The PDK used here is IHP SG13G2 with a modified .lib file: the timing, capacitance and power values were changed, while the .lef, .gds and wire RC files are unchanged. All results below are for the modified .lib, and differ from what the original PDK gives.

$ cat config.mk
export PLATFORM = ihp-sg13g2
export DESIGN_NAME = deskew_matrix_flat
export DESIGN_NICKNAME = d
export VERILOG_FILES = /design/src/rtl/systolic_pkg.sv /design/src/rtl/deskew_matrix_if.sv /design/src/rtl/deskew_lane.sv /design/src/rtl/deskew_matrix.sv /design/src/flat_wrapper.sv
export SDC_FILE = /design/constraint.sdc
export NUM_CORES = 1
export LEC_CHECK = 0
export ABC_AREA = 1
export CAP_MARGIN = 20
export CORE_MARGIN = 24
export CORE_UTILIZATION = 50
export DETAILED_ROUTE_END_ITERATION = 10
export DONT_BUFFER_PORTS = 1
export GPL_TIMING_DRIVEN = 1
export HOLD_SLACK_MARGIN = 0.1
export LIB_FILES = /design/modified/sg13g2_stdcell_typ_1p20V_25C.lib
export PLACE_DENSITY = 0.68
export SETUP_SLACK_MARGIN = 0.02
export SLEW_MARGIN = 20
export SYNTH_ARGS = -nofsm -noshare
export SYNTH_HDL_FRONTEND = slang
export SYNTH_SLANG_ARGS = --single-unit
$ cat constraint.sdc
create_clock -name clock -period 1.99 [get_ports clock]
set_input_delay 0.398 -clock clock [delete_from_list [all_inputs] [get_ports clock]]
set_output_delay 0.398 -clock clock [all_outputs]
set_load 0.01 [all_outputs]
$ cat src/rtl/systolic_pkg.sv
// Shared definitions for the systolic array output-edge deskew logic.
//   nbeats(size)     : beats per matrix (one per anti-diagonal)
//   beat_width(size) : width of the beat counter
//   state_e          : collector FSM states
package systolic_pkg;

    function automatic int unsigned nbeats(input int unsigned size);
        return 2 * size - 1;
    endfunction

    // Guarded so a 1x1 array still gets a 1-bit counter.
    function automatic int unsigned beat_width(input int unsigned size);
        return (nbeats(size) > 1) ? $clog2(nbeats(size)) : 1;
    endfunction

    typedef enum logic {
        COLLECT = 1'b0,
        HOLD    = 1'b1
    } state_e;

endpackage

$ cat src/rtl/deskew_matrix_if.sv
// Handshake bus between the skewed wavefront source, the deskew block and the
// result consumer.
//   valid_i/ready_o/skewIn : input beat handshake and data
//   valid_o/ready_i/Mout   : output matrix handshake and data
//   beat_o                 : index of the next beat to be accepted (debug)
interface deskew_matrix_if
    import systolic_pkg::*;
#(
    parameter int unsigned WIDTH = 4,
    parameter int unsigned SIZE  = 3
);
    localparam int unsigned BW = beat_width(SIZE);

    logic                    valid_i;
    logic                    ready_o;
    logic [SIZE*WIDTH-1:0]   skewIn;
    logic                    valid_o;
    logic                    ready_i;
    logic [WIDTH-1:0]        Mout [SIZE][SIZE];
    logic [BW-1:0]           beat_o;

    modport master (
        output valid_i, skewIn, ready_i,
        input  ready_o, valid_o, Mout, beat_o
    );

    modport slave (
        input  valid_i, skewIn, ready_i,
        output ready_o, valid_o, Mout, beat_o
    );

endinterface

$ cat src/rtl/deskew_lane.sv
// One output column of the deskew matrix. Lane LANE of beat k carries row
// k-LANE; beats outside that window leave every register untouched.
//   clock, reset : clock and async active-high reset
//   wr_en        : beat accepted this cycle
//   beat         : index of the beat being accepted
//   din          : this lane's slice of the beat
//   col          : the SIZE element registers of column LANE
module deskew_lane #(
    parameter int unsigned WIDTH = 4,
    parameter int unsigned SIZE  = 3,
    parameter int unsigned LANE  = 0,
    parameter int unsigned BW    = 3
) (
    input  logic             clock,
    input  logic             reset,
    input  logic             wr_en,
    input  logic [BW-1:0]    beat,
    input  logic [WIDTH-1:0] din,
    output logic [WIDTH-1:0] col [SIZE]
);
    // One extra bit so beat - LANE cannot alias back into range.
    localparam int unsigned RW = BW + 1;

    logic [RW-1:0] beat_x;
    logic [RW-1:0] row_c;
    logic          in_win_c;

    assign beat_x   = RW'(beat);
    assign row_c    = beat_x - RW'(LANE);
    assign in_win_c = (beat_x >= RW'(LANE)) && (row_c < RW'(SIZE));

    // Element registers; at most one row is written per accepted beat.
    always_ff @(posedge clock or posedge reset) begin
        if (reset) begin
            for (int unsigned r = 0; r < SIZE; r++) begin
                col[r] <= '0;
            end
        end else begin
            for (int unsigned r = 0; r < SIZE; r++) begin
                if (wr_en && in_win_c && (row_c == RW'(r))) begin
                    col[r] <= din;
                end
            end
        end
    end

endmodule

$ cat src/rtl/deskew_matrix.sv
// Rebuilds a SIZE x SIZE matrix from the anti-diagonal wavefronts leaving the
// systolic multiplier, then holds it on a valid/ready output.
//   clock, reset : clock and async active-high reset
//   bus          : slave side of deskew_matrix_if (input beats, output matrix)
module deskew_matrix
    import systolic_pkg::*;
#(
    parameter int unsigned WIDTH = 4,
    parameter int unsigned SIZE  = 3
) (
    input  logic             clock,
    input  logic             reset,
    deskew_matrix_if.slave   bus
);
    localparam int unsigned BW   = beat_width(SIZE);
    localparam int unsigned LAST = nbeats(SIZE) - 1;

    state_e        state_q, state_d;
    logic [BW-1:0] beat_q, beat_d;
    logic          accept_c;

    // State and beat counter registers.
    always_ff @(posedge clock or posedge reset) begin
        if (reset) begin
            state_q <= COLLECT;
            beat_q  <= '0;
        end else begin
            state_q <= state_d;
            beat_q  <= beat_d;
        end
    end

    // Next state; the counter parks on the last index while the matrix is held.
    always_comb begin
        state_d  = state_q;
        beat_d   = beat_q;
        accept_c = bus.valid_i && (state_q == COLLECT);
        case (state_q)
            COLLECT: begin
                if (accept_c) begin
                    if (beat_q == BW'(LAST)) begin
                        state_d = HOLD;
                    end else begin
                        beat_d = beat_q + BW'(1);
                    end
                end
            end
            HOLD: begin
                if (bus.ready_i) begin
                    state_d = COLLECT;
                    beat_d  = '0;
                end
            end
            default: begin
                state_d = COLLECT;
                beat_d  = '0;
            end
        endcase
    end

    // Handshake outputs decode the state register only.
    assign bus.ready_o = (state_q == COLLECT);
    assign bus.valid_o = (state_q == HOLD);
    assign bus.beat_o  = beat_q;

    // One column register bank per lane.
    for (genvar t = 0; t < SIZE; t++) begin : g_lane
        logic [WIDTH-1:0] col [SIZE];

        deskew_lane #(
            .WIDTH (WIDTH),
            .SIZE  (SIZE),
            .LANE  (t),
            .BW    (BW)
        ) u_lane (
            .clock (clock),
            .reset (reset),
            .wr_en (accept_c),
            .beat  (beat_q),
            .din   (bus.skewIn[t*WIDTH +: WIDTH]),
            .col   (col)
        );

        for (genvar r = 0; r < SIZE; r++) begin : g_row
            assign bus.Mout[r][t] = col[r];
        end
    end

endmodule
$ cat src/flat_wrapper.sv
// flat-port wrapper written by rule: the top's interface ports become plain ports
module deskew_matrix_flat import systolic_pkg::*;
#(
    parameter int unsigned WIDTH = 4,
    parameter int unsigned SIZE  = 3
)
  (clock, reset, bus_valid_i, bus_skewIn, bus_ready_i, bus_ready_o, bus_valid_o, bus_Mout, bus_beat_o);
  deskew_matrix_if #(.WIDTH(WIDTH), .SIZE(SIZE)) bus_i ();
  input  logic clock;
  input  logic reset;
  input wire logic [$bits(bus_i.valid_i)-1:0] bus_valid_i;
  input wire logic [$bits(bus_i.skewIn)-1:0] bus_skewIn;
  input wire logic [$bits(bus_i.ready_i)-1:0] bus_ready_i;
  output wire logic [$bits(bus_i.ready_o)-1:0] bus_ready_o;
  output wire logic [$bits(bus_i.valid_o)-1:0] bus_valid_o;
  output wire logic [$bits(bus_i.Mout)-1:0] bus_Mout;
  output wire logic [$bits(bus_i.beat_o)-1:0] bus_beat_o;
  assign bus_i.valid_i = bus_valid_i;
  assign bus_i.skewIn = bus_skewIn;
  assign bus_i.ready_i = bus_ready_i;
  assign bus_ready_o = bus_i.ready_o;
  assign bus_valid_o = bus_i.valid_o;
  assign bus_Mout = {>>{bus_i.Mout}};
  assign bus_beat_o = bus_i.beat_o;
  deskew_matrix #(.WIDTH(WIDTH), .SIZE(SIZE)) u_core (.clock(clock), .reset(reset), .bus(bus_i));
endmodule
$ cat ihp-sg13g2_excerpts/config.mk
# From ihp-sg13g2/config.mk (excerpt)
# A value set with ?= is a default, which the design's own settings replace.
export DONT_USE_CELLS += \
sg13g2_lgcp_1 \
sg13g2_sighold \
sg13g2_slgcp_1 \
sg13g2_dfrbp_2
export CORE_MARGIN ?= 17.5
export PLACE_DENSITY ?= 0.65
export MIN_ROUTING_LAYER    ?= Metal2
export MAX_ROUTING_LAYER    ?= Metal5
$ cat ihp-sg13g2_excerpts/tech.lef
# From ihp-sg13g2/lef/sg13g2_tech.lef (excerpt)
LAYER Metal2
  TYPE ROUTING ;
  DIRECTION VERTICAL ;
  PITCH 0.48 ;
  WIDTH 0.20 ;
END Metal2
LAYER Metal3
  TYPE ROUTING ;
  DIRECTION HORIZONTAL ;
  PITCH 0.42 ;
  WIDTH 0.20 ;
END Metal3
LAYER Metal4
  TYPE ROUTING ;
  DIRECTION VERTICAL ;
  PITCH 0.48 ;
  WIDTH 0.20 ;
END Metal4
LAYER Metal5
  TYPE ROUTING ;
  DIRECTION HORIZONTAL ;
  PITCH 0.42 ;
  WIDTH 0.20 ;
END Metal5
# From ihp-sg13g2/lef/sg13g2_stdcell.lef (excerpt)
SITE CoreSite
  CLASS CORE ;
  SIZE 0.48 BY 3.78 ;
END CoreSite
$ cat ihp-sg13g2_excerpts/setRC.tcl
# From ihp-sg13g2/setRC.tcl (excerpt)
# kohm/um and pF/um, for estimates until the routed wires are extracted.
set_layer_rc -layer Metal2 -resistance 2.53519E-03 -capacitance 1.69121E-04
set_layer_rc -layer Metal3 -resistance 1.54329E-03 -capacitance 1.82832E-04
set_layer_rc -layer Metal4 -resistance 6.31424E-04 -capacitance 1.66454E-04
set_layer_rc -layer Metal5 -resistance 6.84051E-04 -capacitance 8.57431E-05
set_wire_rc -signal -resistance 2.07259E-03 -capacitance 1.73072E-04
set_wire_rc -clock -resistance 2.48603E-03 -capacitance 1.44812E-04
$ cat ihp-sg13g2_excerpts/modified/cells.lib
/* modified .lib: these are not the original PDK's values */
/* An excerpt, not the whole library; the values are the modified ones that the flow read. Cells:
   for some kinds of gate, the type with the most total area after synthesis of run 1. Some cells of
   the worst setup path after synthesis of run 1 are included. Delay tables are given for some arcs
   of that path, cut to the rows and columns near its slews and loads. The other tables are samples,
   cut to their first index points. Other cells, attributes and tables are omitted. */
/* /design/modified/sg13g2_stdcell_typ_1p20V_25C.lib (modified) */
library (sg13g2_stdcell_typ_1p20V_25C) {
  delay_model : table_lookup;
  capacitive_load_unit (1,pf);
  leakage_power_unit : "1pW";
  time_unit : "1ns";
  voltage_unit : "1V";
  input_threshold_pct_fall : 50;
  input_threshold_pct_rise : 50;
  nom_voltage : 1.2;
  output_threshold_pct_fall : 50;
  output_threshold_pct_rise : 50;
  slew_lower_threshold_pct_fall : 20;
  slew_lower_threshold_pct_rise : 20;
  slew_upper_threshold_pct_fall : 80;
  slew_upper_threshold_pct_rise : 80;
  power_lut_template (POWER_7x7ds1) {
    variable_1 : input_transition_time;
    variable_2 : total_output_net_capacitance;
  }
  lu_table_template (TIMING_DELAY_7x7ds1) {
    variable_1 : input_net_transition;
    variable_2 : total_output_net_capacitance;
  }
  power_lut_template (passive_POWER_7x1ds1) {
    variable_1 : input_transition_time;
  }
  cell (sg13g2_buf_4) {
    area : 14.5152;
    pin (X) {
      direction : "output";
      function : "A";
      timing () {
        related_pin : "A";
        timing_sense : positive_unate;
        timing_type : combinational;
        cell_fall (TIMING_DELAY_7x7ds1) {
          index_1 ("0.0186, 0.0966");
          index_2 ("0.001, 0.0936");
          values ( \
            "0.0711868, 0.144376", \
            "0.113823, 0.188163" \
          );
        }
      }
    }
    pin (A) {
      direction : "input";
      capacitance : 0.00403534;
    }
  }
  cell (sg13g2_buf_8) {
    area : 23.5872;
    cell_leakage_power : 367.126;
    pin (X) {
      direction : "output";
      function : "A";
      internal_power () {
        related_pin : "A";
        rise_power (POWER_7x7ds1) {
          index_1 ("0.0186, 0.0966, 0.174");
          index_2 ("0.001, 0.1872");
          values ( \
            "0.0332154, 0.0370142", \
            "0.0325611, 0.0351897", \
            "0.03297, 0.0346396" \
          );
        }
      }
    }
    pin (A) {
      direction : "input";
      capacitance : 0.0093367;
    }
  }
  cell (sg13g2_dfrbpq_1) {
    area : 48.9888;
    cell_leakage_power : 219.522;
    pin (Q) {
      direction : "output";
      function : "IQ";
      timing () {
        related_pin : "CLK";
        timing_sense : non_unate;
        timing_type : rising_edge;
        cell_rise (TIMING_DELAY_7x7ds1) {
          index_1 ("0.0186, 0.0966, 0.174");
          index_2 ("0.001, 0.0234, 0.039");
          values ( \
            "0.161001, 0.228203, 0.272818", \
            "0.199699, 0.267493, 0.312228", \
            "0.226139, 0.293807, 0.338531" \
          );
        }
      }
    }
    pin (CLK) {
      direction : "input";
      capacitance : 0.00318513;
      internal_power () {
        rise_power (passive_POWER_7x1ds1) {
          index_1 ("0.0186, 0.0966");
          values ( \
            "0.00994212, 0.00959445" \
          );
        }
      }
    }
    pin (D) {
      direction : "input";
      capacitance : 0.00163256;
    }
    pin (RESET_B) {
      direction : "input";
      capacitance : 0.00584966;
    }
    ff (IQ,IQN) {
      clear : "RESET_B'";
      clocked_on : "CLK";
      next_state : "D";
    }
  }
  cell (sg13g2_inv_1) {
    area : 5.4432;
    cell_leakage_power : 35.9118;
    pin (Y) {
      direction : "output";
      function : "!(A)";
      timing () {
        related_pin : "A";
        timing_sense : negative_unate;
        timing_type : combinational;
        cell_rise (TIMING_DELAY_7x7ds1) {
          index_1 ("0.0186, 0.0966, 0.174");
          index_2 ("0.001, 0.0234, 0.039");
          values ( \
            "0.0224155, 0.0925376, 0.139669", \
            "0.0434184, 0.138843, 0.187853", \
            "0.0539106, 0.175523, 0.230248" \
          );
        }
      }
    }
    pin (A) {
      direction : "input";
      capacitance : 0.00355564;
    }
  }
  cell (sg13g2_nand2_1) {
    area : 7.2576;
    cell_leakage_power : 38.9979;
    pin (Y) {
      direction : "output";
      function : "!(A*B)";
      timing () {
        related_pin : "A";
        timing_sense : negative_unate;
        timing_type : combinational;
        cell_rise (TIMING_DELAY_7x7ds1) {
          index_1 ("0.0186, 0.0966, 0.174");
          index_2 ("0.001, 0.0234");
          values ( \
            "0.0152211, 0.0581964", \
            "0.0292828, 0.0867737", \
            "0.0363001, 0.109416" \
          );
        }
      }
      internal_power () {
        related_pin : "B";
        rise_power (POWER_7x7ds1) {
          index_1 ("0.0186, 0.0966");
          index_2 ("0.001, 0.0234, 0.039");
          values ( \
            "0.00214833, 0.00231082, 0.00228364", \
            "0.00198032, 0.00216089, 0.00216662" \
          );
        }
      }
    }
    pin (A) {
      direction : "input";
      capacitance : 0.00253962;
    }
    pin (B) {
      direction : "input";
      capacitance : 0.00262075;
    }
  }
  cell (sg13g2_nand2_2) {
    area : 10.8864;
    pin (Y) {
      direction : "output";
      function : "!(A*B)";
      timing () {
        related_pin : "A";
        timing_sense : negative_unate;
        timing_type : combinational;
        cell_fall (TIMING_DELAY_7x7ds1) {
          index_1 ("0.0966, 0.174, 0.3294");
          index_2 ("0.001, 0.0468");
          values ( \
            "0.032605, 0.113823", \
            "0.0405078, 0.137915", \
            "0.0511448, 0.175819" \
          );
        }
      }
    }
    pin (A) {
      direction : "input";
      capacitance : 0.00492063;
    }
    pin (B) {
      direction : "input";
      capacitance : 0.00502755;
    }
  }
  cell (sg13g2_nor2_2) {
    area : 10.8864;
    pin (Y) {
      direction : "output";
      function : "!(A+B)";
      timing () {
        related_pin : "B";
        timing_sense : negative_unate;
        timing_type : combinational;
        cell_rise (TIMING_DELAY_7x7ds1) {
          index_1 ("0.0186, 0.0966, 0.174");
          index_2 ("0.039, 0.0648");
          values ( \
            "0.100033, 0.151635", \
            "0.124148, 0.176112", \
            "0.146573, 0.199968" \
          );
        }
      }
    }
    pin (A) {
      direction : "input";
      capacitance : 0.00719612;
    }
    pin (B) {
      direction : "input";
      capacitance : 0.00694936;
    }
  }
  cell (sg13g2_nor2b_1) {
    area : 9.072;
    cell_leakage_power : 104.206;
    pin (Y) {
      direction : "output";
      function : "!(A+!B_N)";
    }
    pin (A) {
      direction : "input";
      capacitance : 0.00362512;
    }
    pin (B_N) {
      direction : "input";
      capacitance : 0.00280975;
    }
  }
  cell (sg13g2_o21ai_1) {
    area : 9.072;
    cell_leakage_power : 64.5864;
    pin (Y) {
      direction : "output";
      function : "!((A1+A2)*B1)";
      timing () {
        related_pin : "A1";
        timing_sense : negative_unate;
        timing_type : combinational;
        cell_rise (TIMING_DELAY_7x7ds1) {
          index_1 ("0.0186, 0.0966");
          index_2 ("0.001, 0.0234, 0.039");
          values ( \
            "0.043447, 0.145358, 0.21514", \
            "0.0619764, 0.166421, 0.236387" \
          );
        }
      }
    }
    pin (A1) {
      direction : "input";
      capacitance : 0.00269724;
    }
    pin (A2) {
      direction : "input";
      capacitance : 0.00267248;
    }
    pin (B1) {
      direction : "input";
      capacitance : 0.0025677;
    }
  }
  cell (sg13g2_xnor2_1) {
    area : 14.5152;
    cell_leakage_power : 116.86;
    pin (Y) {
      direction : "output";
      function : "!(A^B)";
      timing () {
        related_pin : "A";
        timing_sense : non_unate;
        timing_type : combinational;
        cell_rise (TIMING_DELAY_7x7ds1) {
          index_1 ("0.0186, 0.0966, 0.174");
          index_2 ("0.001, 0.0234, 0.039");
          values ( \
            "0.0375333, 0.128626, 0.190679", \
            "0.0565371, 0.150822, 0.213127", \
            "0.0683426, 0.169993, 0.232836" \
          );
        }
      }
    }
    pin (A) {
      direction : "input";
      capacitance : 0.00477852;
    }
    pin (B) {
      direction : "input";
      capacitance : 0.00432506;
    }
  }
}
Results with the modified .lib:
# --- Cells and area after synthesis of run 1, for the excerpt's cell types ---
synth_cells_by_type:
  columns: ["cell_type", "count", "area_um2"]
  rows:
  - ["dfrbpq_1", 40, 1959.6]
  - ["nand2_1", 86, 624.2]
  - ["buf_8", 2, 47.2]
  - ["o21ai_1", 5, 45.4]
  - ["nand2_2", 3, 32.7]
  - ["inv_1", 5, 27.2]
  - ["nor2b_1", 3, 27.2]
  - ["buf_4", 1, 14.5]
  - ["xnor2_1", 1, 14.5]
  - ["nor2_2", 1, 10.9]
  - ["other types (8)", 37, 339.3]
  - ["total", 184, 3142.5]

# --- Slew, load and delay along the worst setup path after synthesis of run 1 ---
# No wires, ideal clock.
synth_launch:
  path_type: "in2reg"
  input_arrival_ns: 0.3980
synth_arcs:
  columns: ["cell_type", "pins", "edges", "input_transition_ns", "fanout", "load_cap_pF", "arc_delay_ns", "out_arrival_ns"]
  rows:
  - ["nand2_2", "B to Y", "rise to fall", 0.0000, 4, 0.0167, 0.0408, 0.4388]
  - ["nor2_2", "B to Y", "fall to rise", 0.0432, 10, 0.0468, 0.1234, 0.5622]
  - ["nand2_2", "A to Y", "rise to fall", 0.1446, 3, 0.0089, 0.0532, 0.6154]
  - ["buf_4", "A to X", "fall to fall", 0.0398, 10, 0.0250, 0.1019, 0.7173]
  - ["nand2_1", "A to Y", "fall to rise", 0.0393, 1, 0.0026, 0.0222, 0.7395]
  - ["nand2_1", "A to Y", "rise to fall", 0.0202, 1, 0.0016, 0.0223, 0.7618]
synth_path_end:
  arrival_time_ns: 0.7618
  required_time_ns: 1.8703
  setup_slack_ns: 1.1085

Results with the modified .lib:
==> results of run 1 <==
==> state kept, by name, indices dropped and copies added, names as in the netlist <==
name	count
u_core.bus.beat_o	3
u_core.bus.valid_o	1
u_core.g_lane.u_lane.col	36
==> worst min-delay path by stage <==
stage	from	endpoint	slack (ps)	cells past startpoint
6_report	bus_skewIn[2]	u_core.g_lane[0].u_lane.col[2]$_DFFE_PP0P_	210	2
2_1_floorplan	u_core.g_lane[1].u_lane.col[5]$_DFFE_PP0P_	u_core.g_lane[1].u_lane.col[5]$_DFFE_PP0P_	270	2
3_3_place_gp	u_core.g_lane[0].u_lane.col[2]$_DFFE_PP0P_	u_core.g_lane[0].u_lane.col[2]$_DFFE_PP0P_	290	2
3_5_place_dp	u_core.g_lane[0].u_lane.col[3]$_DFFE_PP0P_	u_core.g_lane[0].u_lane.col[3]$_DFFE_PP0P_	290	2
5_1_grt	bus_skewIn[5]	u_core.g_lane[1].u_lane.col[1]$_DFFE_PP0P_	180	2
4_1_cts	bus_skewIn[8]	u_core.g_lane[2].u_lane.col[4]$_DFFE_PP0P_	200	2
==> power by group through the flow <==
stage | combinational (W) | clock [W] | sequential [W]
4_1_cts | 0.000451 | 0.000340 | 0.00173
3_3_place_gp | 0.000429 | 0 | 0.00173
3_5_place_dp | 0.000450 | 0 | 0.00174
6_report | 0.000450 | 0.000332 | 0.00170
2_1_floorplan | 0.000378 | 0 | 0.00162
5_1_grt | 0.000520 | 0.000373 | 0.00175
==> worst max-delay path, cell delays in order (launching register included) <==
cell and delay, ps:
dfrbpq_1 280, inv_4 60, nand2_2 60, nor2_2 90, buf_1 200, buf_1 210, nand2b_2 100, nand2_1 40
nand2_1 40
==> metrics by stage <==
| step | util | cell area (sq um) | worst slack, ps |
|---|---|---|---|
| 6_report | 0.550 | 3290 | 791 |
| 5_1_grt | 0.550 | 3290 | 690 |
| 3_3_place_gp | 0.528 | 3160 | 790 |
| 2_1_floorplan | - | 3140 | 495 |
| 4_1_cts | 0.550 | 3290 | 801 |
| 3_5_place_dp | 0.528 | 3160 | 747 |
==> cells in the final DEF (no fill, tap or decap) <==
master    count
nand2_1      86
dfrbpq_1     40
nand3_1      27
buf_1        11
buf_4         9
inv_1         5
o21ai_1       5
nand2_2       3
nor2b_1       3
nor2_1        3
nand2b_1      2
inv_4         1
nor2_2        1
nand2b_2      1
nor3_1        1
nand3b_1      1
xnor2_1       1
buf_2         1
==> cells by family after synthesis <==
group | share of synthesized area
AOI/OAI and AO/OA | 0.0144
buffers and inverters | 0.0341
DFF | 0.624
xor gates and xnor gates | 0.00462
and+or+nand+nor | 0.323
==> routing by layer <==
metal,wire length [um],vias to the layer above,GRT usage,part of all wire
Metal1,-,658,-,-
Metal2,3400,595,0.142,0.53
Metal3,2920,21,0.0942,0.46
Metal4,81,0,0,0.013
Metal5,0,-,0,0
==> area by class of cell <==
cell class | instances | area [sq um]
clock buffers | 9 | 131
fillers | 342 | 2690
inverters | 6 | 38.1
multi-input cells | 134 | 1080
flip-flops and latches | 40 | 1960
repair buffers | 12 | 88.9
==> qor.csv, run 1 <==
stage,metric,value,unit
status,run_status,"complete, no violations",
power,power.internal,0.00177,W
cts,cts_resized,0,
sta,relSlewSlack,0.879,
yosys,synth_top_cell_by_area,dfrbpq_1,
drt,wl_per_cell,31.9,um
yosys,synth_cell_types,18,
drt,viasPerCell,6.34,
sta,worst_pin_slew,303,ps
worst_setup_path,worstSetupPathType,flop to flop,
placement,place.gp.congestion,0.544,
power,clkPwrFrac,0.134,
die,tap_cells,0,
die,die-area,16200,sq um
sta,setup_tns,0,ps
cts,numCtsBuffers,9,
global_route,grt-ovfl-total,0,
yosys,syn_inst,184,
power,power.density,754,nW/um^2
cts,clkSinkCount,40,
sta,timing.hold.ws,206,ps
yosys,syn_area,3140,sq um
cts,holdBufCountCts,0,
die,die_width,127,um
worst_setup_path,reg2reg_from,u_core.bus.valid_o$_DFF_PP0_,
worst_setup_path,reg2reg_slack,790,ps
worst_setup_path,endpoint,u_core.g_lane[1].u_lane.col[0]$_DFFE_PP0P_,
die,rows,20,
sta,clock.fmax,834,MHz
cts,cts_tree,built,
sta,fin_crit_sh,0.603,
cts,cts_root_buffer,buf_4,
cts,htreeDepth,3,
layout,synthToLayoutAreaGrowth,4.79,%
yosys,synth_common_cells,"nand2_1 (86), dfrbpq_1 (40), nand3_1 (27), inv_1 (5), o21ai_1 (5)",
cts,clk_path_buf_depth,2,
global_route,grt_pass1_wl,9.71,mm
drt,vias,1274,
worst_setup_path,required,2140,ps
placement,portBuffers,0,
die,start_util,0.525,
yosys,yosysSeqAreaShare,0.624,
layout,final_cell_count_no_fill,201,
yosys,syn_area_per_cell,17.1,sq um
sta,grt_setup_unrepaired,no,
worst_setup_path,cp.arrival,1350,ps
power,switching_power,0.000714,W
global_route,grt_antenna_before_repair,0,
placement,placed_cells,192,
sta,setup_viol,0,
cts,cts_setup_buffers,0,
cts,clkLatencyLatePin,270,ps
yosys,synthTopCellsByArea,"dfrbpq_1 (62%), nand2_1 (20%), nand3_1 (7.8%), buf_8 (1.5%), o21ai_1 (1.4%)",
worst_setup_path,reg2reg_depth,8,
die,coreArea,5990,sq um
die,io_pins,57,
cts,clk_transition_reported_paths,50,ps
placement,dp_hpwl,5.30,mm
drt,drc,0,
yosys,synth.most_common_cell,nand2_1,
worst_setup_path,end_kind,flop,
global_route,grt_pass1_vias,1331,
yosys,synth_top_area_frac,0.624,
die,die_h,127,um
worst_setup_path,crit_fanout,8,
yosys,synth-seq-cells,40,
layout,drive_gt1_frac,0.0796,
power,power,0.00248,W
drt,ant_nets,0,
worst_setup_path,crit_start,u_core.bus.valid_o$_DFF_PP0_,
sta,fin_skew,3.34,ps
sta,hold_viol,0,
yosys,synthFlopType,dfrbpq_1,
power,swShare,0.288,
worst_setup_path,cp-start-kind,flop,
drt,drt-initial-drc-count,76,
global_route,gr-usage-all-layers,0.0577,
power,peakVddDrop,5.13,mV
worst_setup_path,timing.rr.end,u_core.g_lane[1].u_lane.col[0]$_DFFE_PP0P_,
layout,final_nets,219,
drt,wirelength,6.40,mm
drt,dr.pass1.iters,4,
power,power_frac_comb,0.181,
job,maxCapViolCount,0,
yosys,syn_nets,200,
layout,antenna_cells,0,
global_route,grt_max_degree,9,
power,power_frac_seq,0.685,
sta,post-route-min-period,1200,ps
sta,drv_fanout,0,
yosys,yosysWarningCount,1,
hold_path,hp-class,primary input to flop,
power,p_leak,79.2,nW
sta,finalMaxSlewViolations,0,
(Power assumes the default switching activity.)
==> run 2, diff against run 1 <==
--- a/config.mk
+++ b/config.mk
@@ -5,7 +5,7 @@
 export SDC_FILE = /design/constraint.sdc
 export NUM_CORES = 1
 export LEC_CHECK = 0
-export ABC_AREA = 1
+export ABC_AREA = 0
 export CAP_MARGIN = 20
 export CORE_MARGIN = 24
 export CORE_UTILIZATION = 50
@@ -14,7 +14,7 @@
 export GPL_TIMING_DRIVEN = 1
 export HOLD_SLACK_MARGIN = 0.1
 export LIB_FILES = /design/modified/sg13g2_stdcell_typ_1p20V_25C.lib
-export PLACE_DENSITY = 0.68
+export PLACE_DENSITY = 0.72
 export SETUP_SLACK_MARGIN = 0.02
 export SLEW_MARGIN = 20
 export SYNTH_ARGS = -nofsm -noshare
==> constraint.sdc (replaced) <==
create_clock -name clock -period 1.06 [get_ports clock]
set_input_delay 0.212 -clock clock [delete_from_list [all_inputs] [get_ports clock]]
set_output_delay 0.212 -clock clock [all_outputs]
set_load 0.01 [all_outputs]
Results with the modified .lib:
==> run 2 against run 1 <==
  * Design area rose by 3.2%
  * Clock-buffer cell count did not move
  * Via count fell by 27%
  * Setup slack got worse by 700 ps
  * Die area fell by 4.3%
  * Utilization rose by 7.0 points
  * Non-clock buffer count rose by 18
  * Power rose by 96%
  * Clock skew rose by 0.82 ps
  * Wire length fell by 14%
  * Largest cell class unchanged
==> qor.csv, run 2 <==
stage,metric,value,unit
yosys,synth_top_cell_by_area,dfrbpq_1,
yosys,syn_nets,119,
die,start_util,0.534,
sta,clock.fmax,1040,MHz
die,die_h,125,um
global_route,grt-ovfl-total,0,
power,switching_power,0.00123,W
yosys,synth-compound-area-share,0.0186,
status,run_status,"complete, no violations",
sta,setup_tns,0,ps
drt,vias,927,
layout,antenna_cells,0,
sta,setup_viol,0,
power,swShare,0.252,
cts,clk_path_buf_depth,2,
global_route,gr-usage-all-layers,0.0510,
layout,regMostFlops,u_core.g_lane.u_lane.col,
worst_setup_path,end_kind,flop,
die,io_pins,57,
global_route,grt_antenna_before_repair,0,
die,coreArea,5480,sq um
drt,dr.pass1.iters,4,
layout,largest_reg_flops,36,
cts,htreeDepth,3,
placement,place.gp.congestion,0.538,
sta,fin_crit_sh,0.911,
yosys,synthTopCellsByArea,"dfrbpq_1 (67%), mux2_1 (20%), mux2_2 (2.7%), buf_8 (1.6%), nor4_2 (1.5%)",
sta,finalMaxSlewViolations,0,
drt,drc,0,
drt,wirelength,5.50,mm
yosys,syn_area_per_cell,28.4,sq um
placement,dp_hpwl,4.35,mm
worst_setup_path,crit_fanout,5,
sta,worst_pin_slew,279,ps
sta,drv_fanout,0,
drt,ant_nets,0,
cts,clkSinkCount,40,
drt,viasPerCell,6.67,
layout,multi_input_area,882,sq um
sta,hold_viol,0,
yosys,yosysSeqAreaShare,0.670,
cts,cts_setup_buffers,0,
yosys,syn_area,2930,sq um
global_route,grt_pass1_vias,1025,
yosys,muxShareOfSynthArea,0.232,
power,power.internal,0.00365,W
drt,wl_per_cell,39.6,um
layout,synthToLayoutAreaGrowth,16.1,%
yosys,synth-simple-area-share,0.0508,
global_route,grt_max_degree,9,
die,die-area,15500,sq um
power,power_frac_comb,0.195,
hold_path,hp-class,primary input to async pin,
cts,cts_tree,built,
yosys,synth-xor-area-share,0,
yosys,synth_top_area_frac,0.670,
layout,seq_area,1960,sq um
die,rows,19,
sta,post-route-min-period,966,ps
placement,placed_area,3020,sq um
placement,portBuffers,0,
sta,relSlewSlack,0.889,
yosys,synth_cell_types,19,
cts,clk_transition_reported_paths,50,ps
cts,clkLatencyLatePin,260,ps
yosys,synth_comb_area_leader,multiplexers,
cts,numCtsBuffers,9,
drt,drt-initial-drc-count,57,
worst_setup_path,cp-start-kind,primary input,
layout,n_fill_cell,259,
yosys,synth-seq-cells,40,
sta,grt_setup_unrepaired,no,
sta,fin_skew,4.17,ps
layout,final_common_cell,dfrbpq_1,
global_route,grt_pass1_wl,8.25,mm
power,power.density,1430,nW/um^2
yosys,synth_common_cells,"dfrbpq_1 (40), mux2_1 (33), mux2_2 (4), o21ai_1 (4), inv_1 (3)",
power,p_leak,70.2,nW
yosys,synthFlopType,dfrbpq_1,
cts,cts_root_buffer,buf_4,
job,maxCapViolCount,0,
yosys,synth.most_common_cell,dfrbpq_1,
sta,timing.hold.ws,129,ps
layout,fin_util,0.620,
layout,drive_gt1_frac,0.201,
layout,mostFrequentLayoutCells,"dfrbpq_1 (39), mux2_1 (33), dlygate4sd3_1 (15), buf_4 (11), buf_1 (8)",
yosys,yosysWarningCount,1,
die,die_width,125,um
yosys,syn_inst,103,
power,power_frac_seq,0.679,
layout,final_cell_area,3400,sq um
worst_setup_path,cp.arrival,1110,ps
worst_setup_path,required,1210,ps
worst_setup_path,worstSetupPathType,primary input to flop,
die,tap_cells,0,
power,peakVddDrop,6.71,mV
power,clkPwrFrac,0.125,
layout,final_nets,157,
run 2: cell count changes in the layout (fill, tap and decap cells not counted), sizes merged, moves of 2 or more:
cell,change
mux2,+37
dlygate4sd3,+15
nand2,-88
nand3,-26
nor2,-4
nor4,+3
a21oi,+2
buf,+3
run 2: timing repair:
item	4_1_cts	5_1_grt
gates resized for setup	0	2
endpoints found under the hold margin	40	1
setup endpoints to repair	0	7
hold buffers	14	1
run 2: worst max-delay path: stages:
cell and delay (ps):
dlygate4sd3_1 430, nor2b_1 100, nand4_1 240, mux2_1 140
run 2: stage by stage:
stage / worst slack, ps / total power (W) / std cells
finish: 94.1 / 0.00487 / 139
global route: 70.1 / 0.00513 / 139
CTS: 61.4 / 0.00493 / 138
detailed placement: 97.0 / 0.00428 / 115
global placement: 159 / 0.00423 / 115
floorplan: 167 / 0.00392 / 103
run 2: logic make-up after synthesis:
family                 Yosys count
and+or+nand+nor                 12
AOI/OAI and AO/OA                6
DFF                             40
buffers and inverters            8
muxes                           37
run 2: cell type report:
class,count,area share
inverters,5,0.00961
repair buffers,30,0.115
flip-flops and latches,40,0.577
multi-input cells,55,0.259
clock buffers,9,0.0384
run 2: layer usage:
metal,vias up,GRT usage,routed length [um]
Metal5,-,0,0
Metal4,0,0,32
Metal3,14,0.0798,2330
Metal2,436,0.130,3140
Metal1,477,-,-
run 2: power by group through the flow:
stage	Sequential (W)	Clock (W)	Combinational, W
final	0.00331	0.000611	0.000953
after global routing	0.00341	0.000691	0.00103
after CTS	0.00335	0.000625	0.000948
after detailed placement	0.00338	0	0.000902
after global placement	0.00336	0	0.000872
after floorplan	0.00318	0	0.000746
run 2: final timing paths:
check                                                      start  slack, ps  cells after the start                                         end
min in group clock                                   bus_valid_i        130                      3            u_core.bus.beat_o[0]$_DFFE_PP0P_
worst max register to register      u_core.bus.valid_o$_DFF_PP0_        100                      4            u_core.bus.beat_o[2]$_DFFE_PP0P_
worst max-delay path                                 bus_valid_i         90                      4  u_core.g_lane[2].u_lane.col[2]$_DFFE_PP0P_
worst min register to register  u_core.bus.beat_o[0]$_DFFE_PP0P_        330                      2            u_core.bus.beat_o[1]$_DFFE_PP0P_
worst min-delay path                                       reset        130                      1  u_core.g_lane[2].u_lane.col[6]$_DFFE_PP0P_
max in group asynchronous                                  reset        570                      2  u_core.g_lane[2].u_lane.col[9]$_DFFE_PP0P_
==> run 3, diff against run 2 <==
--- a/config.mk
+++ b/config.mk
@@ -14,7 +14,7 @@
 export GPL_TIMING_DRIVEN = 1
 export HOLD_SLACK_MARGIN = 0.1
 export LIB_FILES = /design/modified/sg13g2_stdcell_typ_1p20V_25C.lib
-export PLACE_DENSITY = 0.72
+export PLACE_DENSITY = 0.69
 export SETUP_SLACK_MARGIN = 0.02
 export SLEW_MARGIN = 20
 export SYNTH_ARGS = -nofsm -noshare
==> constraint.sdc (replaced) <==
create_clock -name clock -period 1.2 [get_ports clock]
set_input_delay 0.24 -clock clock [delete_from_list [all_inputs] [get_ports clock]]
set_output_delay 0.24 -clock clock [all_outputs]
set_load 0.01 [all_outputs]
Results with the modified .lib:
==> run 3 against run 2 <==
  * Sequential power is 11% lower
  * Global-route usage is 0.17 points lower
  * Worst hold slack got worse by 4.9 ps
  * Critical path type is now flop to flop
==> qor.csv, run 3 (synthesis results as in run 2) <==
stage,metric,value,unit
sta,setup_viol,0,
layout,largest_reg_flops,36,
worst_setup_path,required,1350,ps
layout,n_fill_cell,253,
worst_setup_path,cp.arrival,1190,ps
sta,finalMaxSlewViolations,0,
placement,dp_hpwl,4.24,mm
global_route,gr-usage-all-layers,0.0494,
global_route,grt_pass1_wl,7.86,mm
drt,drc,0,
drt,ant_nets,0,
die,tap_cells,0,
worst_setup_path,worstSetupPathType,flop to flop,
sta,post-route-min-period,1050,ps
sta,worst_pin_slew,299,ps
power,peakVddDrop,7.22,mV
cts,numCtsBuffers,9,
layout,multi_input_area,882,sq um
cts,clk_transition_reported_paths,50,ps
layout,final_nets,152,
die,die_width,125,um
layout,final_common_cell,dfrbpq_1,
layout,synthToLayoutAreaGrowth,13.6,%
cts,cts_root_buffer,buf_4,
die,die-area,15500,sq um
layout,seq_area,1960,sq um
job,maxCapViolCount,0,
drt,vias,893,
sta,fin_crit_sh,0.873,
cts,cts_tree,built,
sta,fin_skew,3.91,ps
sta,clock.fmax,955,MHz
sta,grt_setup_unrepaired,no,
cts,clk_path_buf_depth,2,
drt,dr.pass1.iters,3,
cts,holdBufCountCts,13,
cts,clkSinkCount,40,
die,io_pins,57,
die,start_util,0.534,
worst_setup_path,crit_fanout,8,
drt,drt-initial-drc-count,49,
sta,relSlewSlack,0.881,
cts,cts_setup_buffers,0,
sta,setup_tns,0,ps
layout,regMostFlops,u_core.g_lane.u_lane.col,
cts,htreeDepth,3,
power,p_leak,72.2,nW
die,die_h,125,um
sta,hold_viol,0,
global_route,grt_antenna_before_repair,0,
status,run_status,"complete, no violations",
layout,antenna_cells,0,
drt,viasPerCell,6.66,
cts,clkLatencyLatePin,260,ps
global_route,grt_pass1_vias,965,
cts,cts_resized,0,
worst_setup_path,cp-start-kind,flop,
die,rows,19,
worst_setup_path,reg2reg_slack,150,ps
global_route,grt_max_degree,9,
drt,wl_per_cell,39.6,um
worst_setup_path,end_kind,flop,
sta,drv_fanout,0,
power,power.density,1280,nW/um^2
layout,fin_util,0.607,
layout,mostFrequentLayoutCells,"dfrbpq_1 (40), mux2_1 (33), dlygate4sd3_1 (13), buf_4 (9), buf_1 (8)",
placement,portBuffers,0,
drt,wirelength,5.31,mm
global_route,grt-ovfl-total,0,
hold_path,hp-class,primary input to flop,
layout,drive_gt1_frac,0.179,
die,coreArea,5480,sq um
placement,place.gp.congestion,0.535,
run 3: cell type report:
type                    count  share of cell area
multi-input cells          55               0.265
inverters                   5             0.00982
repair buffers             25              0.0966
clock buffers               9              0.0393
flip-flops and latches     40               0.589
run 3: final timing paths:
kind / depth (start not counted) / from / end
min in group asynchronous: 1 / reset / u_core.bus.valid_o$_DFF_PP0_
setup reg to reg: 4 / u_core.bus.beat_o[1]$_DFFE_PP0P_ / u_core.g_lane[1].u_lane.col[1]$_DFFE_PP0P_
max in group asynchronous: 2 / reset / u_core.g_lane[2].u_lane.col[10]$_DFFE_PP0P_
hold / removal: 3 / bus_ready_i / u_core.bus.beat_o[2]$_DFFE_PP0P_
setup / recovery: 4 / u_core.bus.beat_o[1]$_DFFE_PP0P_ / u_core.g_lane[1].u_lane.col[1]$_DFFE_PP0P_
hold reg to reg: 1 / u_core.g_lane[2].u_lane.col[2]$_DFFE_PP0P_ / u_core.g_lane[2].u_lane.col[2]$_DFFE_PP0P_
run 3: metrics by stage:
stage                     power, W  cells  instance area (sq um)  hold WS (ps)  setup WS, ps
final                      0.00426    134                   3330           124           153
after global routing       0.00448    134                   3330           111           100
after CTS                  0.00432    134                   3330           112           150
after detailed placement   0.00376    112                   2980           321           156
after global placement     0.00372    112                   2980           321           197
after floorplan            0.00346    103                   2930           298           307
run 3: power breakdown:
group          switching, W  internal (W)
clock              0.000288      0.000247
sequential         0.000503       0.00244
combinational      0.000271      0.000510
run 3: metal layers:
layer   wire (um)  GRT usage  part of all wire  vias up
Metal1          -          -                 -      468
Metal2       2890      0.122              0.54      416
Metal3       2370     0.0795              0.45        9
Metal4         49    0.00119            0.0092        0
Metal5          0          0                 0        -
run 3: worst max-delay path, stage by stage, from the launching register on:
cell and delay (ps):
dfrbpq_1 280, inv_2 120, or4_2 310, buf_1 140, mux2_1 100
